`config.mk`:
```
export PLATFORM = asap7
export DESIGN_NAME = store_rmw_unit
export DESIGN_NICKNAME = d
export VERILOG_FILES = /design/src/rtl/store_rmw_unit.sv
export SDC_FILE = /design/constraint.sdc
export NUM_CORES = 1
export LEC_CHECK = 0
export BUFFER_PORTS_ARGS = -buffer_cell BUFx4_ASAP7_75t_R
export CAP_MARGIN = 10
export CORE_AREA = 1 1 12.9 13.1
export CORNER = BC
export CTS_CLUSTER_DIAMETER = 8
export DETAILED_ROUTE_END_ITERATION = 7
export DIE_AREA = 0 0 13.9 14.1
export GPL_ROUTABILITY_DRIVEN = 0
export MAX_ROUTING_LAYER = M5
export PLACE_DENSITY = 0.82
export SETUP_SLACK_MARGIN = 50.0
export SYNTH_ARGS = -nofsm -noshare
export SYNTH_HDL_FRONTEND = slang
export SYNTH_SLANG_ARGS = --single-unit
```
`constraint.sdc`:
```
# times in ps, capacitances in fF
create_clock -name clk -period 240 [get_ports clk]
set_input_delay 36 -clock clk [delete_from_list [all_inputs] [get_ports clk]]
set_output_delay 36 -clock clk [all_outputs]
set_load 1 [all_outputs]
```
`src/rtl/store_rmw_unit.sv`:
```
// ============================================================================
// Module  : store_rmw_unit
// Brief   : Narrows SB/SH/SW stores onto a word-only memory port; sub-word
//           stores use read-modify-write, word stores a single write.
// Rev     : 1.0  initial release
// ============================================================================
`default_nettype none

module store_rmw_unit #(
    parameter int BIG_ENDIAN  = 0,
    parameter int ACK_TIMEOUT = 0
) (
    input  logic        clk,
    input  logic        rst_n,
    input  logic        i_st_req,
    input  logic [1:0]  i_st_op,
    input  logic [31:0] i_st_addr,
    input  logic [31:0] i_st_data,
    output logic        o_st_busy,
    output logic        o_st_done,
    output logic        o_st_err,
    output logic        o_mem_req,
    output logic        o_mem_we,
    output logic [31:0] o_mem_addr,
    output logic [31:0] o_mem_wdata,
    input  logic [31:0] i_mem_rdata,
    input  logic        i_mem_ack
);

    localparam logic [1:0] c_OP_SB = 2'b00;
    localparam logic [1:0] c_OP_SH = 2'b01;
    localparam logic [1:0] c_OP_SW = 2'b10;
    localparam int         c_CNT_W = (ACK_TIMEOUT > 1) ? $clog2(ACK_TIMEOUT) : 1;
    localparam logic [c_CNT_W-1:0] c_TO_LAST = c_CNT_W'((ACK_TIMEOUT > 0) ? ACK_TIMEOUT - 1 : 0);

    typedef enum logic [2:0] {
        S_IDLE  = 3'd0,
        S_READ  = 3'd1,
        S_MERGE = 3'd2,
        S_WRITE = 3'd3,
        S_DONE  = 3'd4
    } state_t;

    state_t               r_state;
    state_t               w_next;
    logic [1:0]           r_op;
    logic [1:0]           r_lane;
    logic [15:0]          r_data;
    logic [31:0]          r_wdata;
    logic [31:0]          r_maddr;
    logic                 r_err;
    logic [c_CNT_W-1:0]   r_cnt;
    logic                 w_bad;
    logic                 w_timeout;
    logic [4:0]           w_boff;
    logic [4:0]           w_hoff;
    logic [31:0]          w_merged;

    assign w_bad = (i_st_op == 2'b11)
                 || ((i_st_op == c_OP_SH) && i_st_addr[0])
                 || ((i_st_op == c_OP_SW) && (i_st_addr[1:0] != 2'b00));

    assign w_timeout = (ACK_TIMEOUT != 0) && !i_mem_ack && (r_cnt == c_TO_LAST);

    // Big-endian lane k sits at bit 24-8k, i.e. the inverted lane index.
    assign w_boff = (BIG_ENDIAN != 0) ? {~r_lane, 3'b000} : {r_lane, 3'b000};
    assign w_hoff = (BIG_ENDIAN != 0) ? {~r_lane[1], 4'b0000} : {r_lane[1], 4'b0000};

    always_comb begin
        w_merged = r_wdata;
        if (r_op == c_OP_SB) begin
            w_merged[w_boff +: 8] = r_data[7:0];
        end else if (r_op == c_OP_SH) begin
            w_merged[w_hoff +: 16] = r_data;
        end
    end

    always_ff @(posedge clk or negedge rst_n) begin
        if (!rst_n) begin
            r_state <= S_IDLE;
        end else begin
            r_state <= w_next;
        end
    end

    always_comb begin
        w_next = r_state;
        case (r_state)
            S_IDLE: begin
                if (i_st_req) begin
                    if (w_bad)                   w_next = S_DONE;
                    else if (i_st_op == c_OP_SW) w_next = S_WRITE;
                    else                         w_next = S_READ;
                end
            end
            S_READ: begin
                if (i_mem_ack)      w_next = S_MERGE;
                else if (w_timeout) w_next = S_DONE;
            end
            S_MERGE: w_next = S_WRITE;
            S_WRITE: begin
                if (i_mem_ack || w_timeout) w_next = S_DONE;
            end
            S_DONE:  w_next = S_IDLE;
            default: w_next = S_IDLE;
        endcase
    end

    always_ff @(posedge clk or negedge rst_n) begin
        if (!rst_n) begin
            r_op    <= 2'b00;
            r_lane  <= 2'b00;
            r_data  <= 16'h0000;
            r_wdata <= 32'h0000_0000;
            r_maddr <= 32'h0000_0000;
            r_err   <= 1'b0;
            r_cnt   <= '0;
        end else begin
            case (r_state)
                S_IDLE: begin
                    if (i_st_req) begin
                        r_op    <= i_st_op;
                        r_lane  <= i_st_addr[1:0];
                        r_data  <= i_st_data[15:0];
                        r_wdata <= i_st_data;
                        r_maddr <= {i_st_addr[31:2], 2'b00};
                        r_err   <= w_bad;
                        r_cnt   <= '0;
                    end
                end
                S_READ: begin
                    if (i_mem_ack) begin
                        r_wdata <= i_mem_rdata;
                    end else begin
                        r_cnt <= r_cnt + 1'b1;
                        if (w_timeout) r_err <= 1'b1;
                    end
                end
                S_MERGE: begin
                    r_wdata <= w_merged;
                    r_cnt   <= '0;
                end
                S_WRITE: begin
                    if (!i_mem_ack) begin
                        r_cnt <= r_cnt + 1'b1;
                        if (w_timeout) r_err <= 1'b1;
                    end
                end
                default: ;
            endcase
        end
    end

    assign o_st_busy   = (r_state != S_IDLE);
    assign o_st_done   = (r_state == S_DONE);
    assign o_st_err    = (r_state == S_DONE) && r_err;
    assign o_mem_req   = (r_state == S_READ) || (r_state == S_WRITE);
    assign o_mem_we    = (r_state == S_WRITE);
    assign o_mem_addr  = r_maddr;
    assign o_mem_wdata = r_wdata;

endmodule

`default_nettype wire

```
=== Word-level counts from Yosys, hierarchy flattened ===
Cells that the tools add are included.

* Bits in registers: 86
* Logic and storage cells: 52
* Output and inout bits: 69
* Bits of input ports: 102

* Reductions and logical operators: 14
* Add/subtract/negate cells: 2
* Shifts and indexed selects: 4
* Muxes and demuxes: 13
* Eq/ne operators: 12

{| class="wikitable"
|+ Operators with widths
! kind !! number
|-
| 32-bit two-way mux || 4
|-
| 32-bit case mux with 3 select lines || 1
|-
| 32-bit bitwise mux || 2
|-
| 16-bit by 7-bit variable shift with 32-bit output (first input constant) || 1
|-
| 8-bit by 7-bit variable shift with 32-bit output (first input constant) || 1
|-
| 16-bit by 7-bit variable part select with 32-bit output || 1
|-
| 8-bit by 7-bit variable part select with 32-bit output || 1
|-
| 5-bit negation with 7-bit output || 2
|-
| 3-bit two-way mux || 4
|-
| 3-bit case mux with 4 select lines || 1
|-
| 3-bit by 2-bit == test with 1-bit output (second input constant) || 2
|-
| 3-bit nonzero test || 2
|-
| 2-bit by 1-bit == test with 1-bit output (second input constant) || 2
|-
| 2-bit == test (second input constant) || 2
|-
| 2-bit != test (second input constant) || 2
|-
| 4-bit AND reduction || 1
|-
| 3-bit by 1-bit == test with 1-bit output (second input constant) || 1
|-
| 3-bit == test (second input constant) || 1
|-
| 1-bit logical AND || 3
|-
| 3-bit logical NOT || 1
|-
| 1-bit logical OR || 3
|-
| 3-bit != test (second input constant) || 1
|-
| 3-bit AND reduction || 1
|-
| 2-bit logical NOT || 1
|-
| 4 further kinds || 4
|}

=== Longest topological paths before layout ===
Gate-level depths: netlist of run 1.

* Word-level depth: 7
* Depth in mapped cells: 8
* Gate-level depth less buffers: 5

=== Worst setup path after synthesis of run 1 ===
No wires, ideal clock.

* Kind: register to register
* Start: register r_op[1]
* End: register r_wdata[22], in the netlist o_mem_wdata[22]
* Path slack: 57.6 ps
* Buffers on the path: 2
* Data arrival time: 167.8 ps
* Setup time: 14.7 ps
* Required time: 225.3 ps
* Clock period less this slack: 182.4 ps
* Cell stages (with the launch flop): 8
* Cells stage by stage: DFFASRHQNx1 AND2x4 AO21x1 BUFx3 BUFx3 NAND2x1 OA211x2 OA22x2

* Cells in the longest elaborated chain, start to end: 3
* Elaborated cells between the ends (all ways): 6
* Classes of those cells: eq/ne (2); mux (2); reduce/logical (2)

{| class="wikitable"
|+ RTL lines
! element !! line !! text
|-
| start, declared || 46 || <nowiki>logic [1:0] r_op;</nowiki>
|-
| start signal, assigned || 122 || <nowiki>r_op <= i_st_op;</nowiki>
|-
| 2-bit by 1-bit == test with 1-bit output or 2-bit logical NOT (tied branches) || 73, 71 ||
|-
| 3-bit != test (no line) or 32-bit two-way mux (tied branches) || -- ||
|-
| 4-bit AND reduction (no line) or 32-bit case mux with 3 select lines (tied branches) || -- ||
|-
| end signal, assigned || 125 || <nowiki>r_wdata <= i_st_data;</nowiki>
|-
| end signal, assigned || 133 || <nowiki>r_wdata <= i_mem_rdata;</nowiki>
|-
| end signal, assigned || 140 || <nowiki>r_wdata <= w_merged;</nowiki>
|-
| end, declared || 49 || <nowiki>logic [31:0] r_wdata;</nowiki>
|}

Parallel ways exist; a longest one is shown, timed or not.
A chain may end at the register's enable or synchronous reset.

=== Worst setup path in the final report of run 1 ===
* Start: register r_state[0]
* End: register r_wdata[11], in the netlist o_mem_wdata[11]

* Cells in the longest elaborated chain, start to end: 3
* Elaborated cells between the ends (all ways): 9
* Classes of those cells: eq/ne (5); mux (1); reduce/logical (3)

{| class="wikitable"
|+ RTL lines
! element !! line !! text
|-
| start, declared || 44 || <nowiki>state_t r_state;</nowiki>
|-
| start signal, assigned || 82 || <nowiki>r_state <= w_next;</nowiki>
|-
| 3-bit by 2-bit == test with 1-bit output, or another cell as far along || 119 || <nowiki>case (r_state)</nowiki>
|-
| 3-bit != test (no line), or another cell as far along || -- ||
|-
| 4-bit AND reduction (no line) || -- ||
|}

Parallel ways exist; a longest one is shown, timed or not.

==> results.py, run 1 <==
metrics = {
    "status": {
        "status": "completed",
    },
    "floorplan": {
        "io_pins": 171,
        "start_util_pct": 53.5,
        "die_h_um": 14.1,
        "die_area_um2": 196,
        "rows": 44,
        "die_w_um": 13.9,
        "core-area_um2": 140,
    },
    "detailed_routing": {
        "wl_m4_um": 328,
        "num_vias": 6812,
        "first_pass_iters": 4,
        "wl_m3_mm": 1.06,
        "viasPerCell": 7.32,
        "antenna_left": 0,
        "wl_mm": 2.18,
        "drt-m2-wl_um": 657,
        "drtIter0Drc": 222,
        "drc": 0,
        "wire_per_inst_um": 2.34,
    },
    "critical_path": {
        "r2r_cells": 8,
        "end_kind": "register",
        "critPathMaxFanout": 11,
        "required_ps": 276,
        "arrival_ps": 239,
        "rrSetupSlack_ps": 36,
        "critPathKind": "reg -> reg",
        "worstSetupStartpointType": "register",
    },
    "synthesis": {
        "syn-cell-area_um2": 75.1,
        "syn_inst": 552,
        "ys_ff_latch": 86,
        "synth_top_flop_cell": "DFFASRHQNx1",
        "async_flop_share_pct": 100,
        "yosysSeqAreaShare_pct": 43.4,
        "synth_warnings": 1,
        "syn_area_per_cell_um2": 0.136,
        "synth.distinct_cells": 29,
    },
    "timing": {
        "slew_violations": 0,
        "fin_crit_sh_pct": 84.8,
        "rsz0062_at_grt": "yes",
        "slew_headroom_pct": 38.6,
        "finalHoldViolations": 0,
        "worst_pin_slew_ps": 196,
        "hold_ws_ps": 2.26,
        "setup_violations": 0,
        "period_needed_ps": 204,
        "fmax_mhz": 4910,
        "worst_clock_skew_ps": 3.31,
        "setup_tns_ps": 0,
    },
    "clock_tree": {
        "clk_pin_slew_worst_paths_ps": 21,
        "htreeDepth": 3,
        "cts_buffers": 9,
        "clockRootBuffer": "BUFx4",
        "cts_tree": "built",
        "cts_sinks": 86,
        "clock_latency_ps": 49,
        "clockBufferDepth": 2,
    },
    "global_route": {
        "grtUsageTotal_pct": 16.3,
        "grt_start_max_net_pins": 87,
        "grt_pass1_wl_mm": 3.12,
        "grt_overflow": 0,
        "grt_pass1_vias": 6222,
    },
    "layout": {
        "area_growth_pct": 41.1,
        "layout-drive-gt1-share_pct": 37.7,
        "nets": 940,
        "fill_cells": 673,
        "antenna_cells": 0,
    },
    "placement": {
        "portBuffers": 168,
        "dpl.hpwl_mm": 1.41,
    },
    "power": {
        "power_leakage_nw": 56.7,
        "vdd_ir_drop_max_mv": 12.9,
        "p_per_area_nw_per_um2": 43500,
    },
    "min_path": {
        "holdPathStages": 2,
        "hp-class": "in -> reg",
    },
    "run": {
        "cap_violations": 0,
    },
}
[cell type report]
type / instances / area, µm² / share of cell area [%]
multi-input cells: 339 / 36.2 / 34.1
flip-flops and latches: 86 / 32.6 / 30.8
well taps: 88 / 2.57 / 2.42
tie cells: 88 / 3.85 / 3.63
clock inverters: 5 / 0.481 / 0.454
clock buffers: 11 / 1.33 / 1.25
inverters: 84 / 3.78 / 3.56
repair buffers: 230 / 25.3 / 23.8
[per-stage QoR]
stage / power [mW] / utilization [%] / instance area [µm²] / cells / setup WS [ps]
5_1_grt: 4.74 / 75.5 / 106 / 931 / 33.0
6_report: 4.61 / 75.5 / 106 / 931 / 36.5
2_1_floorplan: 3.14 / - / 78.9 / 638 / 57.6
3_5_place_dp: 3.71 / 68.5 / 96.2 / 867 / 28.8
4_1_cts: 4.32 / 72.5 / 102 / 907 / 36.6
3_3_place_gp: 3.66 / 68.5 / 96.2 / 867 / 32.9
[cell families (layout without fill, tap and decap cells)]
group | count (synthesis) | in the layout | share of synthesized area (%)
and+or+nand+nor | 128 | 130 | 15.1
AOI/OAI and AO/OA | 209 | 209 | 31.2
DFF | 86 | 86 | 43.4
other | 2 | 88 | 0.116
buffers and inverters | 127 | 330 | 10.2
[routing by layer]
metal | up-vias | share of wire, % | GRT usage (%)
M1 | 2409 | - | -
M2 | 3493 | 30 | 26.8
M3 | 762 | 49 | 25.2
M4 | 148 | 15 | 3.62
M5 | 0 | 6.2 | 5.59
M6 | 0 | 0 | -
M7 | - | 0 | -
[synth_stat cells (9+ instances only)]
cell type	n	area share, %
OR3x1	12	1.4
NOR2x1	54	6.3
BUFx2	28	2.7
INVx1	82	4.8
DFFASRHQNx1	86	43
AO21x1	96	11
AOI211x1	16	3.7
AND3x1	12	1.4
AOI22x1	11	2.1
AO221x1	11	2.1
OA211x2	9	1.4
AO32x1	41	6.4
AND2x2	30	3.5
NAND2x1	15	1.7
[cells in the final DEF (no fill, tap or decap), types with 5 or more instances in the layout]
cell type,Yosys,final
BUFx4,0,173
AO21x1,96,95
DFFASRHQNx1,86,86
TIEHIx1,1,86
INVx1,82,81
NOR2x1,54,47
AO32x1,41,41
BUFx3,6,28
AND2x2,30,25
BUFx6f,7,24
AOI211x1,16,16
NAND2x1,15,12
OR3x1,12,12
AND3x1,12,11
AO221x1,11,11
AOI22x1,11,11
OA211x2,9,9
OA22x2,8,8
AND2x4,2,7
NOR2x2,0,7
AO22x1,8,7
BUFx12f,1,7
AOI21x1,5,5
BUFx4f,1,5
[worst max-delay path, cell delays in order, from the launching register on]
cell	delay (ps)
DFFASRHQNx1	48
BUFx6f	20
BUFx6f	14
OA21x2	17
AO21x2	25
BUFx6f	16
BUFx3	14
BUFx12f	14
AOI22x1	13
[report_power, final]
part / total (mW) / switching (mW) / internal, mW
clock network: 0.357 / 0.205 / 0.152
registers: 1.22 / 0.258 / 0.961
logic: 3.03 / 1.37 / 1.66
[registers in the layout, indices dropped and copies added, names as in the netlist]
name,count
o_mem_addr,30
r_data,16
r_state,3
o_mem_wdata,32
r_err,1
r_lane,2
r_op,2
[path summary, 6_finish.rpt]
kind / from / endpoint
max in group asynchronous: rst_n / r_data[8]
worst min-delay path: i_st_addr[7] / o_mem_addr[7]
worst min register to register: o_mem_wdata[24] / o_mem_wdata[24]
worst max register to register: r_state[0] / o_mem_wdata[11]
min in group asynchronous: rst_n / o_mem_addr[24]
worst max-delay path: r_state[0] / o_mem_wdata[11]
[repair_timing]
action	4_1_cts	5_1_grt
hold buffers	0	0
hold endpoints to repair	0	0
setup buffers	19	15
pin swaps	10	15
setup endpoints to repair	88	76
gates cloned	5	9
resized for setup	43	41
(Power assumes the default switching activity.)
==> inputs of run 2 (changes only) <==
==> constraint.sdc (replaced) <==
# times in ps, capacitances in fF
create_clock -name clk -period 205 [get_ports clk]
set_input_delay 30.75 -clock clk [delete_from_list [all_inputs] [get_ports clk]]
set_output_delay 30.75 -clock clk [all_outputs]
set_load 1 [all_outputs]
==> run 2 against run 1 <==
The flow now finishes with violations (hold timing). Largest cell class unchanged. Wire length up 14%. Sequential share of layout area fell by 4.0 points. Sequential cell count is the same. Count of clock-buffer cells in the layout shrank 1. Combinational power grew 44%.
==> results.py, run 2 (synthesized netlist as in run 1, its figures left out) <==
metrics = {
    "layout": {
        "area_growth_pct": 62.0,
        "largest_register_ff_count": 32,
        "ff_latch_area_um2": 32.6,
        "nets": 1069,
        "final_cell_mix": "115 x BUFx4, 98 x BUFx3, 94 x AO21x1",
        "layout_commonest_cell": "BUFx4",
        "layout-drive-gt1-share_pct": 51.0,
        "stdcell_area_um2": 122,
        "multi_input_area_um2": 40.0,
        "fill_cells": 469,
        "antenna_cells": 0,
    },
    "timing": {
        "setup_tns_ps": 0,
        "rsz0062_at_grt": "yes",
        "worst_pin_slew_ps": 139,
        "finalHoldViolations": 1,
        "slew_violations": 0,
        "fin_crit_sh_pct": 99.5,
        "period_needed_ps": 204,
        "setup_violations": 0,
        "worst_clock_skew_ps": 3.44,
        "slew_headroom_pct": 56.6,
        "fmax_mhz": 4900,
        "hold_ws_ps": -1.67,
    },
    "critical_path": {
        "cp_slowest_stage_delay_ps": 54,
        "critPathBufInv": 3,
        "cp_cell_sequence": "BUFx3 -> NAND2x2 -> OR3x1 -> INVx1 -> BUFx4f",
        "cp_top_family": "flip-flops",
        "end_kind": "output pin",
        "rr_endpoint": "o_mem_wdata[17]",
        "r2r_cells": 8,
        "r2r-start": "r_state[1]",
        "rrSetupSlack_ps": 3,
        "critPathMaxFanout": 4,
        "worstSetupStartpointType": "register",
        "arrival_ps": 173,
        "required_ps": 174,
        "cp_slowest_cell": "DFFASRHQNx1",
        "critPathKind": "reg -> out",
    },
    "power": {
        "vdd_ir_drop_max_mv": 16.2,
        "p_per_area_nw_per_um2": 50400,
        "power_leakage_nw": 69.4,
    },
    "detailed_routing": {
        "first_pass_iters": 6,
        "wl_mm": 2.48,
        "wire_per_inst_um": 2.34,
        "antenna_left": 0,
        "num_vias": 7590,
        "drtIter0Drc": 205,
        "viasPerCell": 7.17,
        "drc": 0,
    },
    "clock_tree": {
        "clockBufferDepth": 2,
        "cts_tree": "built",
        "clk_pin_slew_worst_paths_ps": 19,
        "clock_latency_ps": 49,
        "clockRootBuffer": "BUFx4",
        "cts_sinks": 86,
        "htreeDepth": 3,
        "cts_buffers": 9,
    },
    "status": {
        "violations": "hold timing",
        "status": "finished, violations left",
    },
    "min_path": {
        "hp-class": "in -> async",
    },
    "global_route": {
        "grt_start_max_net_pins": 54,
        "grt_pass1_wl_mm": 3.59,
        "grt_overflow": 0,
        "grtUsageTotal_pct": 19.0,
        "grt_pass1_vias": 7068,
    },
    "floorplan": {
        "die_h_um": 14.1,
        "core-area_um2": 140,
        "die_w_um": 13.9,
        "rows": 44,
        "start_util_pct": 53.5,
        "die_area_um2": 196,
        "io_pins": 171,
    },
    "placement": {
        "portBuffers": 168,
        "dpl.hpwl_mm": 1.51,
        "placed_area_um2": 100,
    },
    "run": {
        "cap_violations": 0,
    },
}
## run 2: metrics by stage
| step | util, % | std cells | setup WS, ps | power [mW] |
|---|---|---|---|---|
| 2_1_floorplan | - | 638 | 27.9 | 3.97 |
| 3_3_place_gp | 71.3 | 883 | 13.6 | 4.54 |
| 3_5_place_dp | 71.3 | 883 | 10.5 | 4.59 |
| 4_1_cts | 83.6 | 1038 | 3.12 | 5.78 |
| 5_1_grt | 86.6 | 1059 | -4.68 | 6.28 |
| 6_report | 86.6 | 1059 | 1.07 | 6.14 |
## run 2: final cells by class
type	instances	area share, %
timing repair buffer	356	30.7
sequential	86	26.8
multi-input combinational	342	32.9
inverter	84	3.13
clock buffer	10	0.946
tap	88	2.11
tie	88	3.16
clock inverter	5	0.323
## run 2: report_power, final
group	leakage, nW	total, mW	switching [mW]	internal (mW)
logic	58.2	4.35	1.91	2.44
registers	10.0	1.41	0.284	1.12
clock network	1.19	0.383	0.231	0.152
## run 2: layer usage
layer / track usage, % / part of all wire (%) / wire length [µm] / vias to the layer above
M3: 30.9 / 51 / 1260 / 845
M1: - / - / - / 2671
M5: 5.23 / 5.6 / 138 / 0
M4: 4.71 / 16 / 389 / 164
M2: 30.2 / 28 / 690 / 3910
M6: - / 0 / 0 / 0
M7: - / 0 / 0 / -
## run 2: how the worst max path moves through the flow
stage,slack (ps),depth (start not counted),from,endpoint
floorplan,28,7,r_op[1],o_mem_wdata[22]
global placement,14,5,r_state[2],o_mem_wdata[7]
detailed placement,10,5,r_state[2],o_mem_wdata[2]
CTS,3,5,r_state[1],o_st_err
global route,-5,5,r_state[1],o_st_err
finish,1,5,r_state[1],o_st_err
## run 2: worst reg2reg max path: cells and delay by family (launching register included)
| kind | cells | stage delay (ps) |
|---|---|---|
| buffers and inverters | 4 | 64 |
| AO/OA/AOI/OAI | 2 | 44 |
| flip-flops | 1 | 54 |
| AND/OR/NAND/NOR | 2 | 38 |
## run 2: repair_timing
action | in CTS | in global routing
resized for setup | 89 | 85
hold buffers | 51 | 0
cloned | 13 | 4
setup endpoints to repair | 142 | 148
setup buffers | 76 | 17
hold endpoints to repair | 52 | 0
pin swaps | 37 | 26
==> inputs of run 3 (changes only) <==
--- a/config.mk
+++ b/config.mk
@@ -7,14 +7,13 @@
 export LEC_CHECK = 0
 export BUFFER_PORTS_ARGS = -buffer_cell BUFx4_ASAP7_75t_R
 export CAP_MARGIN = 10
-export CORE_AREA = 1 1 12.9 13.1
+export CORE_AREA = 1 1 13.7 13.9
 export CORNER = BC
 export CTS_CLUSTER_DIAMETER = 8
 export DETAILED_ROUTE_END_ITERATION = 7
-export DIE_AREA = 0 0 13.9 14.1
+export DIE_AREA = 0 0 14.7 14.9
 export GPL_ROUTABILITY_DRIVEN = 0
-export MAX_ROUTING_LAYER = M5
-export PLACE_DENSITY = 0.82
+export PLACE_DENSITY = 0.77
 export SETUP_SLACK_MARGIN = 50.0
 export SYNTH_ARGS = -nofsm -noshare
 export SYNTH_HDL_FRONTEND = slang
==> constraint.sdc (replaced) <==
# times in ps, capacitances in fF
create_clock -name clk -period 170 [get_ports clk]
set_input_delay 25.5 -clock clk [delete_from_list [all_inputs] [get_ports clk]]
set_output_delay 25.5 -clock clk [all_outputs]
set_load 1 [all_outputs]
==> run 3 against run 2 <==
The flow finishes with violations (hold timing, setup timing). Setup slack worse by 33 ps. Die area is 12% higher. Core utilization is 8.6 points lower. Register-to-register slack worse by 36 ps. Clock skew is 0.64 ps lower. First-iteration DRC count is 40% higher. Cell area is 2.8% higher. Critical path depth is 4 higher. Clock power is 50% higher. Non-clock buffer count is 29 higher. Final cell count is 3.4% higher. Critical path type is now reg -> reg. Critical endpoint is now o_mem_wdata[24]. Highest routed layer unchanged.
==> results.py, run 3 (synthesized netlist as in run 1, its figures left out) <==
metrics = {
    "status": {
        "status": "finished, violations left",
        "violations": "hold timing, setup timing",
    },
    "detailed_routing": {
        "wl_mm": 2.53,
        "viasPerCell": 7.02,
        "wire_per_inst_um": 2.31,
        "drc": 0,
        "drtIter0Drc": 286,
        "antenna_left": 0,
        "first_pass_iters": 4,
        "num_vias": 7687,
    },
    "power": {
        "combPwrFrac_pct": 71.3,
        "switching_share_pct": 38.1,
        "p_per_area_nw_per_um2": 62200,
        "p_total_mw": 7.78,
        "vdd_ir_drop_max_mv": 16.4,
        "p_sw_mw": 2.96,
        "cell_internal_pwr_mw": 4.82,
        "power_leakage_nw": 72.4,
        "clockPowerShare_pct": 7.4,
        "p_seq_share_pct": 21.3,
    },
    "layout": {
        "layout_commonest_cell": "BUFx3",
        "final_cell_mix": "116 x BUFx3, 110 x BUFx4, 94 x AO21x1",
        "layout-drive-gt1-share_pct": 52.0,
        "area_growth_pct": 66.4,
        "nets": 1098,
        "largest_register_ff_count": 32,
        "antenna_cells": 0,
        "fill_cells": 597,
        "stdcell_area_um2": 125,
    },
    "timing": {
        "worst_slack_ps": -32.2,
        "rsz0062_at_grt": "yes",
        "worst_pin_slew_ps": 88.6,
        "slew_headroom_pct": 72.3,
        "setup_tns_ps": -1801,
        "worst_clock_skew_ps": 2.80,
        "slew_violations": 0,
        "period_needed_ps": 202,
        "setup_violations": 90,
        "hold_ws_ps": -0.309,
        "finalHoldViolations": 1,
        "fin_crit_sh_pct": 119,
        "fmax_mhz": 4950,
    },
    "critical_path": {
        "rr_endpoint": "o_mem_wdata[24]",
        "worstSetupStartpointType": "register",
        "rrSetupSlack_ps": -32,
        "end_kind": "register",
        "cp-endpoint": "o_mem_wdata[24]",
        "r2r-start": "r_state[1]",
        "required_ps": 205,
        "arrival_ps": 237,
        "critPathLaunch": "r_state[1]",
        "r2r_cells": 9,
        "critPathKind": "reg -> reg",
        "critPathMaxFanout": 7,
    },
    "clock_tree": {
        "cts_tree": "built",
        "clock_latency_ps": 49,
        "clk_pin_slew_worst_paths_ps": 19,
        "cts_buffers": 9,
        "clockRootBuffer": "BUFx4",
        "clockBufferDepth": 2,
        "htreeDepth": 3,
        "cts_sinks": 86,
    },
    "global_route": {
        "grt_start_max_net_pins": 39,
        "grt_overflow": 0,
        "grt_pass1_wl_mm": 3.57,
        "grt_pass1_vias": 7113,
        "grtUsagem4_pct": 2.88,
        "grt.busiest_layer": "M2",
        "use_m3_pct": 26.5,
        "grtUsageTotal_pct": 12.7,
        "grtUsagem2_pct": 27.8,
    },
    "floorplan": {
        "rows": 47,
        "die_area_um2": 219,
        "die_w_um": 14.7,
        "die_h_um": 14.9,
        "start_util_pct": 46.9,
        "io_pins": 171,
        "core-area_um2": 160,
    },
    "run": {
        "cap_violations": 0,
    },
    "min_path": {
        "hp-class": "in -> async",
    },
    "placement": {
        "placed_area_um2": 101,
        "portBuffers": 168,
        "dpl.hpwl_mm": 1.53,
    },
}
==> run 3: cell types whose count changed in the layout (fill, tap and decap cells not counted), moves of 6 or more <==
cell and delta:
NOR2x2 -6, BUFx6f +9, NOR2x1 +6, AND2x2 +9
AND2x4 -9, BUFx3 +18
==> run 3: critical path, stage by stage (launching register included) <==
cell and delay, ps:
DFFASRHQNx1 46, BUFx3 17, BUFx6f 14, BUFx3 13
BUFx6f 14, AND2x6 20, BUFx6f 15, AO32x1 21
AOI211x1 11, AOI22x1 14
==> run 3: power by group through the flow <==
stage,combinational [mW],clock [mW],sequential [mW]
final,5.55,0.575,1.66
after global routing,5.70,0.598,1.68
after CTS,4.89,0.570,1.61
after detailed placement,3.92,0,1.71
after global placement,3.86,0,1.70
after floorplan,2.93,0,1.68
==> run 3: worst min path at each step <==
| stage | slack (ps) | end | cells past startpoint |
|---|---|---|---|
| after global routing | -2 | r_data[15] | 2 |
| after floorplan | 9 | o_mem_addr[10] | 0 |
| after detailed placement | 41 | o_mem_wdata[24] | 1 |
| after CTS | 0.05 | o_mem_wdata[26] | 3 |
| final | -0.3 | r_data[15] | 2 |
| after global placement | 41 | o_mem_wdata[24] | 1 |
==> run 3: metrics by stage <==
stage	hold WS, ps	setup WS, ps	utilization (%)	instances
2_1_floorplan	8.60	-7.09	-	638
3_3_place_gp	41.2	-10.1	62.9	911
3_5_place_dp	41.5	-13.3	62.9	911
4_1_cts	0.0528	-29.7	73.2	1060
5_1_grt	-2.21	-36.5	78.0	1095
6_report	-0.309	-32.2	78.0	1095
==> run 3: repair_timing <==
| item | 4_1_cts | 5_1_grt |
|---|---|---|
| cloned | 12 | 7 |
| resized for setup | 124 | 96 |
| setup buffers | 69 | 27 |
| hold endpoints to repair | 88 | 1 |
| hold buffers | 52 | 1 |
| setup endpoints to repair | 153 | 153 |
| pin swaps | 23 | 37 |
==> run 3: layer usage <==
| metal | wire length [µm] | vias to the layer above |
|---|---|---|
| M7 | 0 | - |
| M6 | 0 | 0 |
| M5 | 119 | 0 |
| M4 | 361 | 121 |
| M3 | 1330 | 768 |
| M2 | 718 | 4068 |
| M1 | - | 2730 |
==> run 3: area by class of cell <==
| class | instances | area (µm²) | area share (%) |
|---|---|---|---|
| clock inverter | 1 | 0.0729 | 0.0583 |
| clock buffer | 15 | 2.08 | 1.67 |
| tie | 88 | 3.85 | 3.08 |
| tap | 94 | 2.74 | 2.19 |
| timing repair buffer | 385 | 40.6 | 32.5 |
| multi-input combinational | 342 | 39.2 | 31.3 |
| inverter | 84 | 3.86 | 3.09 |
| sequential | 86 | 32.6 | 26.1 |
